==> config.mk <==
export PLATFORM = asap7
export DESIGN_NAME = addsub_arbiter
export DESIGN_NICKNAME = d
export VERILOG_FILES = /design/src/rtl/addsub_arbiter.sv
export SDC_FILE = /design/constraint.sdc
export NUM_CORES = 1
export LEC_CHECK = 0
export BUFFER_PORTS_ARGS = -buffer_cell BUFx2_ASAP7_75t_R
export CORE_UTILIZATION = 51
export CORNER = BC
export DETAILED_ROUTE_END_ITERATION = 7
export PLACE_DENSITY_LB_ADDON = 0.12
export SLEW_MARGIN = 25
export SYNTH_ARGS = -nofsm -noshare
export SYNTH_HDL_FRONTEND = slang
export SYNTH_SLANG_ARGS = --single-unit
==> constraint.sdc <==
# times in ps, capacitances in fF
create_clock -name clk -period 194 [get_ports clk]
set_input_delay 19.4 -clock clk [delete_from_list [all_inputs] [get_ports clk]]
set_output_delay 19.4 -clock clk [all_outputs]
set_load 3 [all_outputs]
==> src/rtl/addsub_arbiter.sv <==
// Shared W-bit add/subtract unit arbitrated among NREQ requesters, tagged registered result.
// Define ADDSUB_ARB_RR_EN for round-robin arbitration; fixed lowest-index priority otherwise.
module addsub_arbiter #(
    parameter int NREQ = 4,
    parameter int W    = 4
) (
    input  logic              clk,
    input  logic              rst_n,
    input  logic [NREQ-1:0]   i_req,
    input  logic [NREQ-1:0]   i_op,
    input  logic [NREQ*W-1:0] i_a,
    input  logic [NREQ*W-1:0] i_b,
    output logic [NREQ-1:0]   o_gnt,
    output logic              o_busy,
    output logic              o_res_valid,
    output logic [2:0]        o_res_id,
    output logic [W-1:0]      o_res_sum,
    output logic              o_res_carry
);

    localparam int IW = (NREQ > 1) ? $clog2(NREQ) : 1;

    typedef enum logic [1:0] {
        ST_IDLE = 2'd0,
        ST_EXEC = 2'd1,
        ST_RESP = 2'd2
    } state_t;

    state_t            r_state;
    state_t            w_next_state;

    logic              w_any_req;
    logic              w_hit;
    logic [IW-1:0]     w_win_idx;
    logic [NREQ-1:0]   w_win_onehot;
    logic              w_sel_op;
    logic [W-1:0]      w_sel_a;
    logic [W-1:0]      w_sel_b;
    logic              w_capture;
    logic              w_compute;
    logic [W:0]        w_result;

    logic [NREQ-1:0]   r_gnt;
    logic              r_busy;
    logic              r_op;
    logic [W-1:0]      r_a;
    logic [W-1:0]      r_b;
    logic [IW-1:0]     r_idx;
    logic              r_res_valid;
    logic [2:0]        r_res_id;
    logic [W-1:0]      r_res_sum;
    logic              r_res_carry;

`ifdef ADDSUB_ARB_RR_EN
    logic [IW-1:0]     r_ptr;
    logic [IW-1:0]     w_ptr_next;
    logic [IW:0]       w_scan_sum;
    logic [IW-1:0]     w_scan_idx;

    // Round-robin search: scan from the pointer, wrapping modulo NREQ, first hit wins
    always_comb begin
        w_any_req  = 1'b0;
        w_hit      = 1'b0;
        w_win_idx  = {IW{1'b0}};
        w_scan_sum = {(IW+1){1'b0}};
        w_scan_idx = {IW{1'b0}};
        for (int k = 0; k < NREQ; k++) begin
            w_scan_sum = {1'b0, r_ptr} + (IW+1)'(k);
            w_scan_idx = (w_scan_sum >= (IW+1)'(NREQ)) ? IW'(w_scan_sum - (IW+1)'(NREQ))
                                                      : IW'(w_scan_sum);
            w_hit      = ~w_any_req & i_req[w_scan_idx];
            w_win_idx  = w_hit ? w_scan_idx : w_win_idx;
            w_any_req  = w_any_req | i_req[w_scan_idx];
        end
    end

    // Pointer moves one past the winner so the winner becomes lowest priority next time
    always_comb begin
        if (w_win_idx == IW'(NREQ - 1)) begin
            w_ptr_next = {IW{1'b0}};
        end else begin
            w_ptr_next = w_win_idx + IW'(1);
        end
    end

    // Arbitration pointer, advanced only when a grant is issued
    always_ff @(posedge clk or negedge rst_n) begin
        if (!rst_n) begin
            r_ptr <= {IW{1'b0}};
        end else if (w_capture) begin
            r_ptr <= w_ptr_next;
        end else begin
            r_ptr <= r_ptr;
        end
    end
`else
    // Fixed priority: the lowest asserted index wins
    always_comb begin
        w_any_req = 1'b0;
        w_hit     = 1'b0;
        w_win_idx = {IW{1'b0}};
        for (int k = 0; k < NREQ; k++) begin
            w_hit     = ~w_any_req & i_req[k];
            w_win_idx = w_hit ? IW'(k) : w_win_idx;
            w_any_req = w_any_req | i_req[k];
        end
    end
`endif

    // Winner one-hot and its operand slices
    always_comb begin
        w_win_onehot = {{(NREQ-1){1'b0}}, 1'b1} << w_win_idx;
        w_sel_op     = 1'b0;
        w_sel_a      = {W{1'b0}};
        w_sel_b      = {W{1'b0}};
        for (int k = 0; k < NREQ; k++) begin
            w_sel_op = (w_win_idx == IW'(k)) ? i_op[k]         : w_sel_op;
            w_sel_a  = (w_win_idx == IW'(k)) ? i_a[k*W +: W]   : w_sel_a;
            w_sel_b  = (w_win_idx == IW'(k)) ? i_b[k*W +: W]   : w_sel_b;
        end
    end

    // FSM state register
    always_ff @(posedge clk or negedge rst_n) begin
        if (!rst_n) begin
            r_state <= ST_IDLE;
        end else begin
            r_state <= w_next_state;
        end
    end

    // FSM next-state logic
    always_comb begin
        w_next_state = r_state;
        case (r_state)
            ST_IDLE: begin
                if (w_any_req) begin
                    w_next_state = ST_EXEC;
                end else begin
                    w_next_state = ST_IDLE;
                end
            end
            ST_EXEC: w_next_state = ST_RESP;
            ST_RESP: w_next_state = ST_IDLE;
            default: w_next_state = ST_IDLE;
        endcase
    end

    // FSM control decode: capture on IDLE->EXEC, compute on EXEC->RESP
    always_comb begin
        w_capture = 1'b0;
        w_compute = 1'b0;
        case (r_state)
            ST_IDLE: w_capture = w_any_req;
            ST_EXEC: w_compute = 1'b1;
            ST_RESP: w_compute = 1'b0;
            default: begin
                w_capture = 1'b0;
                w_compute = 1'b0;
            end
        endcase
    end

    // Shared arithmetic unit; subtract wraps modulo 2^W and reports no carry
    always_comb begin
        if (r_op) begin
            w_result = {1'b0, r_a - r_b};
        end else begin
            w_result = {1'b0, r_a} + {1'b0, r_b};
        end
    end

    // Grant pulse and operand capture; requesters may change inputs once granted
    always_ff @(posedge clk or negedge rst_n) begin
        if (!rst_n) begin
            r_gnt <= {NREQ{1'b0}};
            r_op  <= 1'b0;
            r_a   <= {W{1'b0}};
            r_b   <= {W{1'b0}};
            r_idx <= {IW{1'b0}};
        end else if (w_capture) begin
            r_gnt <= w_win_onehot;
            r_op  <= w_sel_op;
            r_a   <= w_sel_a;
            r_b   <= w_sel_b;
            r_idx <= w_win_idx;
        end else begin
            r_gnt <= {NREQ{1'b0}};
        end
    end

    // Busy flag mirrors the registered state being away from IDLE
    always_ff @(posedge clk or negedge rst_n) begin
        if (!rst_n) begin
            r_busy <= 1'b0;
        end else begin
            r_busy <= (w_next_state != ST_IDLE);
        end
    end

    // Result registers hold their value until the next RESP
    always_ff @(posedge clk or negedge rst_n) begin
        if (!rst_n) begin
            r_res_valid <= 1'b0;
            r_res_id    <= 3'd0;
            r_res_sum   <= {W{1'b0}};
            r_res_carry <= 1'b0;
        end else if (w_compute) begin
            r_res_valid <= 1'b1;
            r_res_id    <= 3'(r_idx);
            r_res_sum   <= w_result[W-1:0];
            r_res_carry <= w_result[W];
        end else begin
            r_res_valid <= 1'b0;
        end
    end

    assign o_gnt       = r_gnt;
    assign o_busy      = r_busy;
    assign o_res_valid = r_res_valid;
    assign o_res_id    = r_res_id;
    assign o_res_sum   = r_res_sum;
    assign o_res_carry = r_res_carry;

endmodule

-- Yosys cells after proc, flatten, opt, wreduce, memory -nomap -nowiden
Cells that the tools add are included.
Widths: inputs -> output; s select.
- bits in registers: 26
- output and inout bits: 14
- word-level logic and storage cells: 52
- add/subtract/negate cells: 2
- equal/unequal tests: 4
- shift-type cells: 1
- muxes and demuxes: 22
- bitwise gates (word level): 9
- reduce and logical (&&, ||, !) cells: 3
- operators by type and width (operator ; number):
    $mux 4 ; 9
    $mux 1 ; 9
    $add 4x4->5 ; 1
    $mux 5 ; 1
    $eq 2x1->1 const B ; 2
    $eq 2x2->1 const B ; 2
    $logic_not 2->1 ; 2
    $mux 2 ; 2
    $pmux 2 s2 ; 1
    $shl 1x2->4 const A ; 1
    $sub 4x4->4 ; 1
    $and 1x1->1 ; 3
    $not 1->1 ; 3
    $or 1x1->1 ; 3
    $reduce_bool 2->1 ; 1

-- Logic depth before layout (Yosys ltp)
Gate-level depths: netlist of run 1.
- word-level depth: 10
- gate-level depth with buffers: 6
- depth with buffers taken out: 6

-- Worst setup path before layout of run 1
No wires, ideal clock.
- path kind: reg2reg
- start point: register r_a[0]
- end point: register r_res_carry, in the netlist o_res_carry
- setup time: 15.3 ps
- arrival time: 161.4 ps
- required time: 178.7 ps
- setup slack: 17.3 ps
- stages on the path, launching flop included: 7
- path buffers: 0
- period minus slack after synthesis: 176.7 ps
- cell sequence: DFFASRHQNx1 > NOR2x1 > FAx1 > MAJx2 > MAJx2 > OR3x1 > OAI21x1
- longest elaborated chain between the ends: 2
- RTL lines (item ; line ; RTL):
    start: declaration ; 46 ; logic [W-1:0] r_a;
    start signal: assignment ; 178 ; r_a <= {W{1'b0}};
    start signal: assignment ; 184 ; r_a <= w_sel_a;
    $add 4x4->5 ; 169 ; w_result = {1'b0, r_a} + {1'b0, r_b};
    $mux 5 ; 166 ; if (r_op) begin
    end signal: assignment ; 212 ; r_res_carry <= w_result[W];
    end: declaration ; 52 ; logic r_res_carry;
No other way between the ends.
A chain may end at the register's enable or synchronous reset.

-- Worst setup path after layout of run 1
- start point: register r_a[0]
- end point: register r_res_sum[3], in the netlist o_res_sum[3]
- longest elaborated chain between the ends: 2
- elaborated cells on any way between the ends: 3
- those cells by class: 2 x add/sub; 1 x mux
- RTL lines (item ; line ; RTL):
    $add 4x4->5 / $sub 4x4->4 (equally long branches) ; 169, 167 ;
    $mux 5 (*) ; 166 ;
    end signal: assignment ; 206 ; r_res_sum <= {W{1'b0}};
    end signal: assignment ; 211 ; r_res_sum <= w_result[W-1:0];
    end: declaration ; 51 ; logic [W-1:0] r_res_sum;
Every way passes the cells marked *; elsewhere a longest branch is shown, timed or not.

==> results.md, run 1 <==
- Final net count: 296
- Highest ir drop seen on vdd: 8.86 mV
- YS warnings: 1
- Post-synthesis sequential element count: 25
- Per-instance average area after synthesis: 0.139 µm²
- Count of cell types in the netlist: 28
- Clock skew: 3.40 ps
- Switching power: 0.000473 W
- Adder-cell share of the synthesized area: 2.87%
- TritonRoute pass-1 iters: 3
- Number of instances resized during post-cts repair: 0
- Routed Antenna Nets: 0
- Register area share after synthesis: 40.5%
- Number of vias per cell after detailed routing: 5.85
- R2r worst-path depth: 6
- Share of layout cells above drive strength 1: 45.0%
- I/O Pins: 56
- Pre-CTS setup slack: 13.0 ps
- Footprint of the multi-input gates: 12.0 µm²
- Startpoint of the most critical register-to-register path: r_a[0]
- Overall track demand over capacity in global routing: 7.43%
- Setup WS post-layout: 9.27 ps
- Post-Layout Inst Area: 30.2 µm²
- Largest family of logic cells by synthesized area: compound AO/OA/AOI/OAI gates
- CTS tree: built
- Number of failing setup endpoints in the final timing report: 0
- Number of buffers added on ports: 54
- Aggregate routed wire length: 441 µm
- Flop2flop setup slack: 9 ps
- Max Freq: 5.41 GHz
- Cell taking the most area after synthesis: DFFASRHQNx1_ASAP7_75t_R
- Worst Hold Slack: -0.0884 ps
- Busiest metal layer after global routing: M2
- Vias post-DR: 1,748
- Number of sinks handled by clock tree synthesis: 25
- Register share of total power: 32.8%
- Detailed router's first-iteration violation count: 26
- Most instantiated cells after synthesis: INVx1_ASAP7_75t_R, DFFASRHQNx1_ASAP7_75t_R, AND3x1_ASAP7_75t_R
- RSZ-0062 raised after global routing: no
- Total die area: 76.9 µm²
- Xor and xnor area share after synthesis: 1.37%
- Area added between synthesis and finish: 29.0%
- Half-perimeter wire length of the detailed placement result: 368 µm
- Tightest Hold Check Type: primary input to async pin
- Most common cell in the netlist: INVx1_ASAP7_75t_R
- Cell area reported after detailed placement: 29.7 µm²
- Internal Pwr Total: 0.000704 W
- Final Hold Violating Endpoints: 1
- Depth of the CTS H-tree: 1
- Switching part of the total power: 40.2%
- Clock Tree Buf Depth: 2
- Post-synthesis compound-gate area fraction: 27.9%
- CTS clk-pin slew, worst paths: 31 ps
- Vias in the first global route: 1,701
- Worst endpoint required time: 219 ps
- Max-slew headroom at the worst pin: 74.1%
- Effective utilization at floorplan: 53.9%
- Global Route M4 Usage: 4.72%
- Least-Margin Pin Slew: 82.7 ps
- Post-synth ARST share: 100%
- Main flop type after synthesis: DFFASRHQNx1_ASAP7_75t_R
- Proportion of power drawn by combinational gates: 59.8%
- DRC violations left: 0
- Total area of sequential cells: 9.48 µm²
- Leakage component of the power: 14.6 nW
- Residual overflow from global routing: 0
- Die outline width: 8.77 µm
- Type of the setup path with the least slack: register to register
- Data arrival time at the worst-slack endpoint: 210 ps
- Time the final worst path needs with I/O delays and setup: 185 ps
- Cells taking the most area after synthesis: DFFASRHQNx1_ASAP7_75t_R, OA31x2_ASAP7_75t_R, OA21x2_ASAP7_75t_R
- CTS buffer count: 3
- Synthesized-area fraction occupied by and/or/nand/nor cells: 19.0%
- Sort of element at the start of the critical path: register
- Post-Place Cells: 293
- Root Driver: BUFx2_ASAP7_75t_R
- Number of instances in the synthesized netlist: 168
- Fill cell instance count of the final layout: 246
- Height of the chip: 8.77 µm
- Final worst-path cycle share: 95.2%
- M2 routing resource usage after global routing: 15.1%
- Max Cap Viol: 0
- Share of the synthesized area in the top cell type: 40.5%
- Wire length of the first global-routing pass: 746 µm
- Crit end category: register
- Final total negative setup slack: 0 ps
- Final weighted congestion in routability-driven placement: 0.526
- Violations in the final reports: negative hold slack
- Clock share of power: 7.4%
- Area of the mapped netlist: 23.4 µm²
- # rows: 24
- Outcome: finished, violations left
- Global-route M3 utilization: 13.9%
- Core area: 43.4 µm²
- Clock insertion delay at the later pin of the skew report: 37 ps
- Total inserted antenna cells: 0
- Total count of max-transition violations in the final report: 0
- Maximum number of pins on one net before global-route repair: 26
- Pwr per Cell Area: 39,000 nW/µm²
- Largest driver fanout on the critical path: 4
- Endpoint of the lowest-slack register-to-register path: o_res_sum[3]
- Final routed wire length divided by cell count: 1.47 µm
- Finished Layout Cells: 299
-- logic make-up (layout without fill, tap and decap cells) --
group,Yosys count,after routing
other cells,2,26
compound gates,51,51
flops,25,25
simple gates,49,49
fa+ha+maj,4,4
buf+inv,35,94
xor+xnor,2,2
-- repair_timing --
action / in CTS / in global routing
hold buffers: 2 / 0
setup buffers: 0 / 0
endpoints found under the hold margin: 26 / 0
-- sequential cells by signal, indices dropped and copies added, names as in the netlist --
register	cells
o_busy	1
o_gnt	4
o_res_carry	1
o_res_id	2
o_res_sum	4
o_res_valid	1
r_a	4
r_b	4
r_idx	2
r_op	1
r_state	1
-- final cells by class --
cell class	count	share of cell area, %
Multi-Input combinational cell	106	39.6
Clock buffer	4	0.967
Sequential cell	25	31.4
Tap cell	48	4.64
Inverter	27	4.01
Timing Repair Buffer	63	15.6
Tie cell	26	3.77
-- metal layers --
layer | up-vias | routed length [µm] | share of wire [%]
M7 | - | 0 | 0
M6 | 0 | 0 | 0
M5 | 0 | 18 | 4.1
M4 | 20 | 67 | 15
M3 | 110 | 203 | 46
M2 | 906 | 151 | 34
M1 | 712 | - | -
-- critical path: stages (launching register included) --
cell and delay [ps]:
DFFASRHQNx1_ASAP7_75t_R 57, NOR2x1_ASAP7_75t_R 20, FAx1_ASAP7_75t_R 22, MAJx2_ASAP7_75t_R 26
INVx1_ASAP7_75t_R 10, AO221x1_ASAP7_75t_R 19, OA211x2_ASAP7_75t_R 19
-- power groups by stage --
| stage | sequential (W) | clock (W) | combinational (W) |
|---|---|---|---|
| floorplan | 0.000391 | 0 | 0.000593 |
| global route | 0.000392 | 0.0000922 | 0.000736 |
| CTS | 0.000387 | 0.0000874 | 0.000708 |
| finish | 0.000386 | 0.0000871 | 0.000704 |
| detailed placement | 0.000394 | 0 | 0.000706 |
| global placement | 0.000392 | 0 | 0.000701 |
-- placed cells by master, fill, tap and decap left out, types with 2 or more instances in the layout --
cell / netlist / routed
AND2x2_ASAP7_75t_R: 11 / 11
AND3x1_ASAP7_75t_R: 14 / 14
AO21x1_ASAP7_75t_R: 11 / 11
AO32x1_ASAP7_75t_R: 9 / 9
BUFx2_ASAP7_75t_R: 7 / 60
BUFx3_ASAP7_75t_R: 0 / 7
DFFASRHQNx1_ASAP7_75t_R: 25 / 25
FAx1_ASAP7_75t_R: 2 / 2
INVx1_ASAP7_75t_R: 26 / 26
MAJx2_ASAP7_75t_R: 2 / 2
NAND2x1_ASAP7_75t_R: 12 / 12
NAND2x2_ASAP7_75t_R: 2 / 2
NOR2x1_ASAP7_75t_R: 2 / 2
OA211x2_ASAP7_75t_R: 3 / 3
OA21x2_ASAP7_75t_R: 13 / 13
OA31x2_ASAP7_75t_R: 10 / 10
OAI21x1_ASAP7_75t_R: 2 / 2
OR3x1_ASAP7_75t_R: 5 / 5
TIEHIx1_ASAP7_75t_R: 1 / 25
XOR2x2_ASAP7_75t_R: 2 / 2
-- stage by stage --
step	total power, W	utilization [%]
floorplan	0.000984	-
global placement	0.00109	68.5
detailed placement	0.00110	68.5
CTS	0.00118	69.5
global route	0.00122	69.5
finish	0.00118	69.5
-- worst max path at each step --
stage | start | endpoint | slack [ps] | cells after the start
after floorplan | r_a[0] | o_res_carry | 17 | 6
after global placement | r_a[0] | o_res_carry | 14 | 6
after detailed placement | r_a[0] | o_res_carry | 13 | 6
after CTS | r_a[0] | o_res_sum[3] | 9 | 6
after global routing | r_a[0] | o_res_sum[3] | 1 | 6
final | r_a[0] | o_res_sum[3] | 9 | 6
Power figures use the tool's default switching activity.
==> run 2, diff against run 1 <==
--- a/config.mk
+++ b/config.mk
@@ -6,7 +6,7 @@
 export NUM_CORES = 1
 export LEC_CHECK = 0
 export BUFFER_PORTS_ARGS = -buffer_cell BUFx2_ASAP7_75t_R
-export CORE_UTILIZATION = 51
+export CORE_UTILIZATION = 45
 export CORNER = BC
 export DETAILED_ROUTE_END_ITERATION = 7
 export PLACE_DENSITY_LB_ADDON = 0.12
==> constraint.sdc (replaced) <==
# times in ps, capacitances in fF
create_clock -name clk -period 175 [get_ports clk]
set_input_delay 17.5 -clock clk [delete_from_list [all_inputs] [get_ports clk]]
set_output_delay 17.5 -clock clk [all_outputs]
set_load 3 [all_outputs]
==> run 2 against run 1 <==
The flow finishes with violations (negative setup slack). Via count is 3.0% higher. Global-route usage is 0.65 points lower. Setup slack worse by 11 ps. Total power is 16% higher. Final cell count is 4.0% higher. Clock skew is 0.18 ps higher.
==> results.md, run 2 (same netlist as run 1, synthesis figures left out) <==
- Residual overflow from global routing: 0 (unchanged)
- Least-Margin Pin Slew: 82.0 ps (-0.744 ps)
- Total die area: 84.8 µm² (+10%)
- Largest driver fanout on the critical path: 2 (-2)
- Core area: 50.4 µm² (+16%)
- Clock skew: 3.58 ps (+0.182 ps)
- Number of vias per cell after detailed routing: 5.79 (-0.94%)
- Total count of max-transition violations in the final report: 0 (unchanged)
- Max Freq: 5.65 GHz (+4.3%)
- Final net count: 304 (+2.7%)
- Clock insertion delay at the later pin of the skew report: 37 ps (about the same)
- Leakage component of the power: 15.2 nW (+4.3%)
- Crit end category: register
- CTS tree: built
- Pwr per Cell Area: 44,000 nW/µm² (+13%)
- Violations in the final reports: negative setup slack
- TritonRoute pass-1 iters: 2 (-1)
- Leading cell type in the layout, fill and taps excluded: BUFx2_ASAP7_75t_R
- Highest ir drop seen on vdd: 8.37 mV (-5.6%)
- Tightest Hold Check Type: primary input to register
- Detailed router's first-iteration violation count: 28 (+7.7%)
- Worst Hold Slack: 4.76 ps (+4.85 ps)
- Final worst-path cycle share: 101% (+6.0 points)
- Depth of the CTS H-tree: 1 (unchanged)
- Number of buffers added on ports: 54 (unchanged)
- Vias in the first global route: 1,768 (+3.9%)
- Setup WS post-layout: -2.11 ps (-11.4 ps)
- Most used cells in the layout excluding fill and tap cells: BUFx2_ASAP7_75t_R, INVx1_ASAP7_75t_R, DFFASRHQNx1_ASAP7_75t_R, TIEHIx1_ASAP7_75t_R, AND3x1_ASAP7_75t_R
- Total inserted antenna cells: 0 (unchanged)
- Final routed wire length divided by cell count: 1.44 µm (-2.3%)
- Vias post-DR: 1,801 (+3.0%)
- Die outline width: 9.21 µm (+5.0%)
- Aggregate routed wire length: 448 µm (+1.6%)
- Post-Place Cells: 302 (+3.1%)
- # rows: 26 (+8.3%)
- Overall track demand over capacity in global routing: 6.79% (-0.65 points)
- Time the final worst path needs with I/O delays and setup: 177 ps (-7.62 ps)
- Max Cap Viol: 0 (unchanged)
- Sort of element at the start of the critical path: register
- Number of sinks handled by clock tree synthesis: 25 (unchanged)
- Effective utilization at floorplan: 46.4% (-7.5 points)
- DRC violations left: 0 (unchanged)
- Clock Tree Buf Depth: 2 (unchanged)
- Area added between synthesis and finish: 32.9%
- Outcome: finished, violations left
- Half-perimeter wire length of the detailed placement result: 383 µm (+3.9%)
- Final weighted congestion in routability-driven placement: 0.530 (+0.67%)
- Final Power: 0.00137 W (+16%)
- Max-slew headroom at the worst pin: 74.4% (+0.23 points)
- CTS buffer count: 3 (unchanged)
- RSZ-0062 raised after global routing: yes
- Finished Layout Cells: 311 (+4.0%)
- Final Hold Violating Endpoints: 0 (-1)
- Height of the chip: 9.21 µm (+5.0%)
- Share of layout cells above drive strength 1: 47.1% (+2.1 points)
- Data arrival time at the worst-slack endpoint: 201 ps (-8 ps)
- Worst endpoint required time: 199 ps (-20 ps)
- Maximum number of pins on one net before global-route repair: 26 (unchanged)
- CTS clk-pin slew, worst paths: 29 ps (-2 ps)
- Routed Antenna Nets: 0 (unchanged)
- Type of the setup path with the least slack: register to register
- Root Driver: BUFx2_ASAP7_75t_R
- Wire length of the first global-routing pass: 766 µm (+2.7%)
- I/O Pins: 56 (unchanged)
- Number of failing setup endpoints in the final timing report: 2 (+2)
-- run 2: metrics by stage --
stage / worst slack (ps) / setup TNS, ps / cell area (µm²) / util [%]
detailed placement: -0.0920 / -0.0920 / 30.3 / 60.2
CTS: -3.35 / -4.55 / 30.9 / 61.3
floorplan: 1.50 / 0 / 24.4 / -
global route: -6.55 / -12.5 / 31.1 / 61.7
global placement: 3.07 / 0 / 30.3 / 60.2
finish: -2.11 / -4.15 / 31.1 / 61.7
-- run 2: final timing paths --
kind | endpoint | cells after the start | start | slack [ps]
worst max-delay path | o_res_sum[3] | 7 | r_b[0] | -2
worst min-delay path | r_a[2] | 3 | i_a[6] | 5
worst max register to register | o_res_sum[3] | 7 | r_b[0] | -2
worst min register to register | o_res_carry | 1 | o_res_carry | 39
max in group asynchronous | o_busy | 3 | rst_n | 144
min in group asynchronous | o_res_sum[3] | 3 | rst_n | 9
-- run 2: area by class of cell --
cell class	count	area, µm²
Multi-Input combinational cell	106	12.0
Fill cell	302	19.3
Tap cell	52	1.52
Timing Repair Buffer	71	5.44
Clock buffer	4	0.292
Tie cell	26	1.14
Inverter	27	1.21
Sequential cell	25	9.48
-- run 2: critical path, cell delays in order, from the launching register on --
cell                     delay, ps
DFFASRHQNx1_ASAP7_75t_R         47
BUFx3_ASAP7_75t_R               18
NOR2x2_ASAP7_75t_R               9
FAx1_ASAP7_75t_R                16
MAJx2_ASAP7_75t_R               26
INVx1_ASAP7_75t_R               10
AO221x1_ASAP7_75t_R             19
OA211x2_ASAP7_75t_R             19
-- run 2: per-layer routing --
layer	up-vias	wire (µm)	GRT usage [%]	share of wire, %
M7	-	0	0	0
M6	0	0	0	0
M4	23	54	4.14	12
M5	0	14	2.14	3.1
M2	942	166	13.6	37
M1	728	-	-	-
M3	108	212	13.4	47
-- run 2: power by group --
part,internal [W],switching (W)
logic,0.000441,0.000411
registers,0.000356,0.0000672
clock network,0.0000308,0.0000630
total,0.000828,0.000541
-- run 2: repair_timing --
| item | CTS | global route |
|---|---|---|
| gates cloned | 0 | 0 |
| setup buffers | 1 | 1 |
| hold buffers | 2 | 1 |
| pin swaps | 3 | 1 |
| gates resized for setup | 1 | 0 |
| endpoints found under the setup margin | 1 | 4 |
| hold endpoints to repair | 26 | 6 |
==> run 3, diff against run 2 <==
--- a/config.mk
+++ b/config.mk
@@ -6,6 +6,7 @@
 export NUM_CORES = 1
 export LEC_CHECK = 0
 export BUFFER_PORTS_ARGS = -buffer_cell BUFx2_ASAP7_75t_R
+export CORE_ASPECT_RATIO = 1.1
 export CORE_UTILIZATION = 45
 export CORNER = BC
 export DETAILED_ROUTE_END_ITERATION = 7
==> run 3 against run 2 <==
The run still ends with negative setup slack unresolved. Final cell count is the same. Sequential power about the same. Count of clock-buffer cells in the layout unchanged. Non-clock buffer count decreased by 2. Hold slack worse by 1.0 ps. Via count fell by 2.8%. Global-route usage increased by 0.19 points. Setup slack improved by 1.1 ps. Sequential cell count is the same. Critical path type unchanged. Largest cell class unchanged.
==> results.md, run 3 (same netlist as run 1, synthesis figures left out) <==
- Number of instances resized during post-cts repair: 0 (-1)
- Half-perimeter wire length of the detailed placement result: 376 µm (-1.7%)
- Fill cell instance count of the final layout: 299 (-0.99%)
- RSZ-0062 raised after global routing: yes
- Max Freq: 5.68 GHz (+0.64%)
- Maximum number of pins on one net before global-route repair: 26 (unchanged)
- Final cell utilization of the core: 62.2% (+0.57 points)
- Endpoint of the lowest-slack register-to-register path: o_res_sum[3]
- Final weighted congestion in routability-driven placement: 0.551 (+4.0%)
- Sort of element at the start of the critical path: register
- Setup WS post-layout: -0.990 ps (+1.12 ps)
- DRC violations left: 0 (unchanged)
- TritonRoute pass-1 iters: 2 (unchanged)
- Switching part of the total power: 39.6% (+0.051 points)
- Crit end category: register
- Final routed wire length divided by cell count: 1.47 µm (+1.8%)
- Least-Margin Pin Slew: 84.8 ps (+2.80 ps)
- Highest-delay cell along the critical path: DFFASRHQNx1_ASAP7_75t_R
- Clock skew: 2.59 ps (-0.999 ps)
- Final net count: 302 (-0.66%)
- Number of failing setup endpoints in the final timing report: 2 (unchanged)
- Vias in the first global route: 1,722 (-2.6%)
- Final worst-path cycle share: 101% (-0.64 points)
- Highest ir drop seen on vdd: 7.60 mV (-9.2%)
- Internal Pwr Total: 0.000803 W (-3.0%)
- Switching power: 0.000526 W (-2.8%)
- Critical-path cell list: INVx1, NAND2x1, FAx1, OA21x2, AO221x1, OA211x2
- Violations in the final reports: negative setup slack
- Detailed router's first-iteration violation count: 39 (+39%)
- Tightest Hold Check Type: primary input to register
- Proportion of power drawn by combinational gates: 61.2% (-1.0 points)
- Max-slew headroom at the worst pin: 73.5% (-0.87 points)
- Worst hold path stage count: 3 (unchanged)
- Total inserted antenna cells: 0 (unchanged)
- Crit-path max cell delay: 52 ps (+5 ps)
- R2r worst-path depth: 6 (-1)
- Post-Layout Inst Area: 30.9 µm² (-0.70%)
- Launch instance of the worst min-delay path: i_a[6]
- Type of the setup path with the least slack: register to register
- Share of layout cells above drive strength 1: 46.3% (-0.80 points)
- Number of sinks handled by clock tree synthesis: 25 (unchanged)
- I/O Pins: 56 (unchanged)
- Total count of max-transition violations in the final report: 0 (unchanged)
- Finished Layout Cells: 311 (unchanged)
- Leading cell type in the layout, fill and taps excluded: BUFx2_ASAP7_75t_R
- Number of buffers added on ports: 54 (unchanged)
- Number of vias per cell after detailed routing: 5.63 (-2.8%)
- Flop2flop setup slack: -1 ps (about the same)
- Leakage component of the power: 15.0 nW (-1.1%)
- Depth of the CTS H-tree: 1 (unchanged)
- Min-Delay Endpoint: r_a[2]
- Root Driver: BUFx2_ASAP7_75t_R
- Clock insertion delay at the later pin of the skew report: 36 ps (about the same)
- M4 routed wirelength: 49 µm (-9.3%)
- Data arrival time at the worst-slack endpoint: 203 ps (+2 ps)
- Vias post-DR: 1,751 (-2.8%)
- Most used cells in the layout excluding fill and tap cells: BUFx2_ASAP7_75t_R, INVx1_ASAP7_75t_R, DFFASRHQNx1_ASAP7_75t_R, TIEHIx1_ASAP7_75t_R, AND3x1_ASAP7_75t_R
- Height of the chip: 9.56 µm (+3.8%)
- Overall track demand over capacity in global routing: 6.97% (+0.19 points)
- Routed Antenna Nets: 0 (unchanged)
- Outcome: finished, violations left
- Aggregate routed wire length: 456 µm (+1.8%)
- Time the final worst path needs with I/O delays and setup: 176 ps (-1.12 ps)
- Clock share of power: 7.1% (+0.3 points)
- Crit. Startpoint: r_b[0]
- Bufs and invs on worst path: 1 (-1)
- Startpoint of the most critical register-to-register path: r_b[0]
- Wire length of the first global-routing pass: 759 µm (-0.91%)
- Largest driver fanout on the critical path: 3 (+1)
- Final Hold Violating Endpoints: 0 (unchanged)
- CTS tree: built
- Core area: 49.6 µm² (-1.6%)
- Die outline width: 8.87 µm (-3.6%)
- # rows: 27 (+3.8%)
- Crit-path leading delay family: compound AO/OA/AOI/OAI gates
- Total die area: 84.8 µm² (about the same)
- Cell area reported after detailed placement: 30.3 µm² (unchanged)
- Effective utilization at floorplan: 47.1% (+0.76 points)
- Wire length on M3: 219 µm (+3.3%)
- Pwr per Cell Area: 43,100 nW/µm² (-2.2%)
- Area added between synthesis and finish: 32.0%
- Worst endpoint required time: 202 ps (+3 ps)
- CTS buffer count: 3 (unchanged)
- Max Cap Viol: 0 (unchanged)
- Residual overflow from global routing: 0 (unchanged)
- Register share of total power: 31.7% (+0.8 points)
- Clock Tree Buf Depth: 2 (unchanged)
- Post-Place Cells: 304 (+0.66%)
- Wl on M2: 166 µm (unchanged)
- CTS clk-pin slew, worst paths: 31 ps (+2 ps)
==> run 3: cell count changes in the layout (fill, tap and decap cells not counted), sizes merged <==
| cell | before | now |
|---|---|---|
| BUF | 75 | 73 |
==> run 3: per-stage QoR <==
stage | total power, W | hold WS, ps | setup WS (ps) | TNS, ps
global placement | 0.00123 | 31.8 | 3.17 | 0
detailed placement | 0.00124 | 32.0 | 1.12 | 0
finish | 0.00133 | 3.74 | -0.990 | -1.20
CTS | 0.00133 | 0.512 | -1.54 | -1.54
floorplan | 0.00109 | 0.597 | 1.50 | 0
global route | 0.00138 | 3.23 | -6.67 | -13.2
==> run 3: metal layers <==
metal,share of wire [%],vias to the layer above,global-route usage (%)
M1,-,724,-
M2,36,932,14.0
M3,48,74,13.8
M4,11,21,3.55
M5,4.6,0,2.84
M6,0,0,0
M7,0,-,0
==> run 3: area by class of cell <==
type / instances / area, µm² / share of cell area, %
Clock buffer: 4 / 0.292 / 0.945
Inverter: 27 / 1.21 / 3.92
Multi-Input combinational cell: 106 / 12.0 / 38.7
Sequential cell: 25 / 9.48 / 30.7
Tap cell: 54 / 1.57 / 5.10
Tie cell: 26 / 1.14 / 3.68
Timing Repair Buffer: 69 / 5.22 / 16.9
==> run 3: worst reg2reg max path, stage delays in order (launching register included) <==
cell                     delay, ps
DFFASRHQNx1_ASAP7_75t_R         52
INVx1_ASAP7_75t_R               14
NAND2x1_ASAP7_75t_R             10
FAx1_ASAP7_75t_R                27
OA21x2_ASAP7_75t_R              25
AO221x1_ASAP7_75t_R             21
OA211x2_ASAP7_75t_R             19
==> run 3: what timing repair did <==
item | 4_1_cts | 5_1_grt
cloned | 0 | 0
pin swaps | 0 | 2
hold buffers | 1 | 1
setup buffers | 0 | 1
endpoints found under the setup margin | 1 | 4
endpoints found under the hold margin | 25 | 6
==> run 3: worst max-delay path by stage <==
| stage | to | slack [ps] | cells past startpoint |
|---|---|---|---|
| CTS | o_res_sum[3] | -2 | 6 |
| global placement | o_res_sum[3] | 3 | 6 |
| finish | o_res_sum[3] | -1 | 6 |
| global route | o_res_sum[3] | -7 | 6 |
| floorplan | o_res_sum[3] | 1 | 6 |
| detailed placement | o_res_sum[3] | 1 | 6 |
==> run 3: power groups by stage <==
stage          Sequential [W]  Combinational [W]  Clock (W)
5_1_grt              0.000426           0.000856   0.000101
6_report             0.000421           0.000814  0.0000947
3_3_place_gp         0.000428           0.000807          0
3_5_place_dp         0.000429           0.000811          0
4_1_cts              0.000421           0.000813  0.0000965
2_1_floorplan        0.000434           0.000656          0
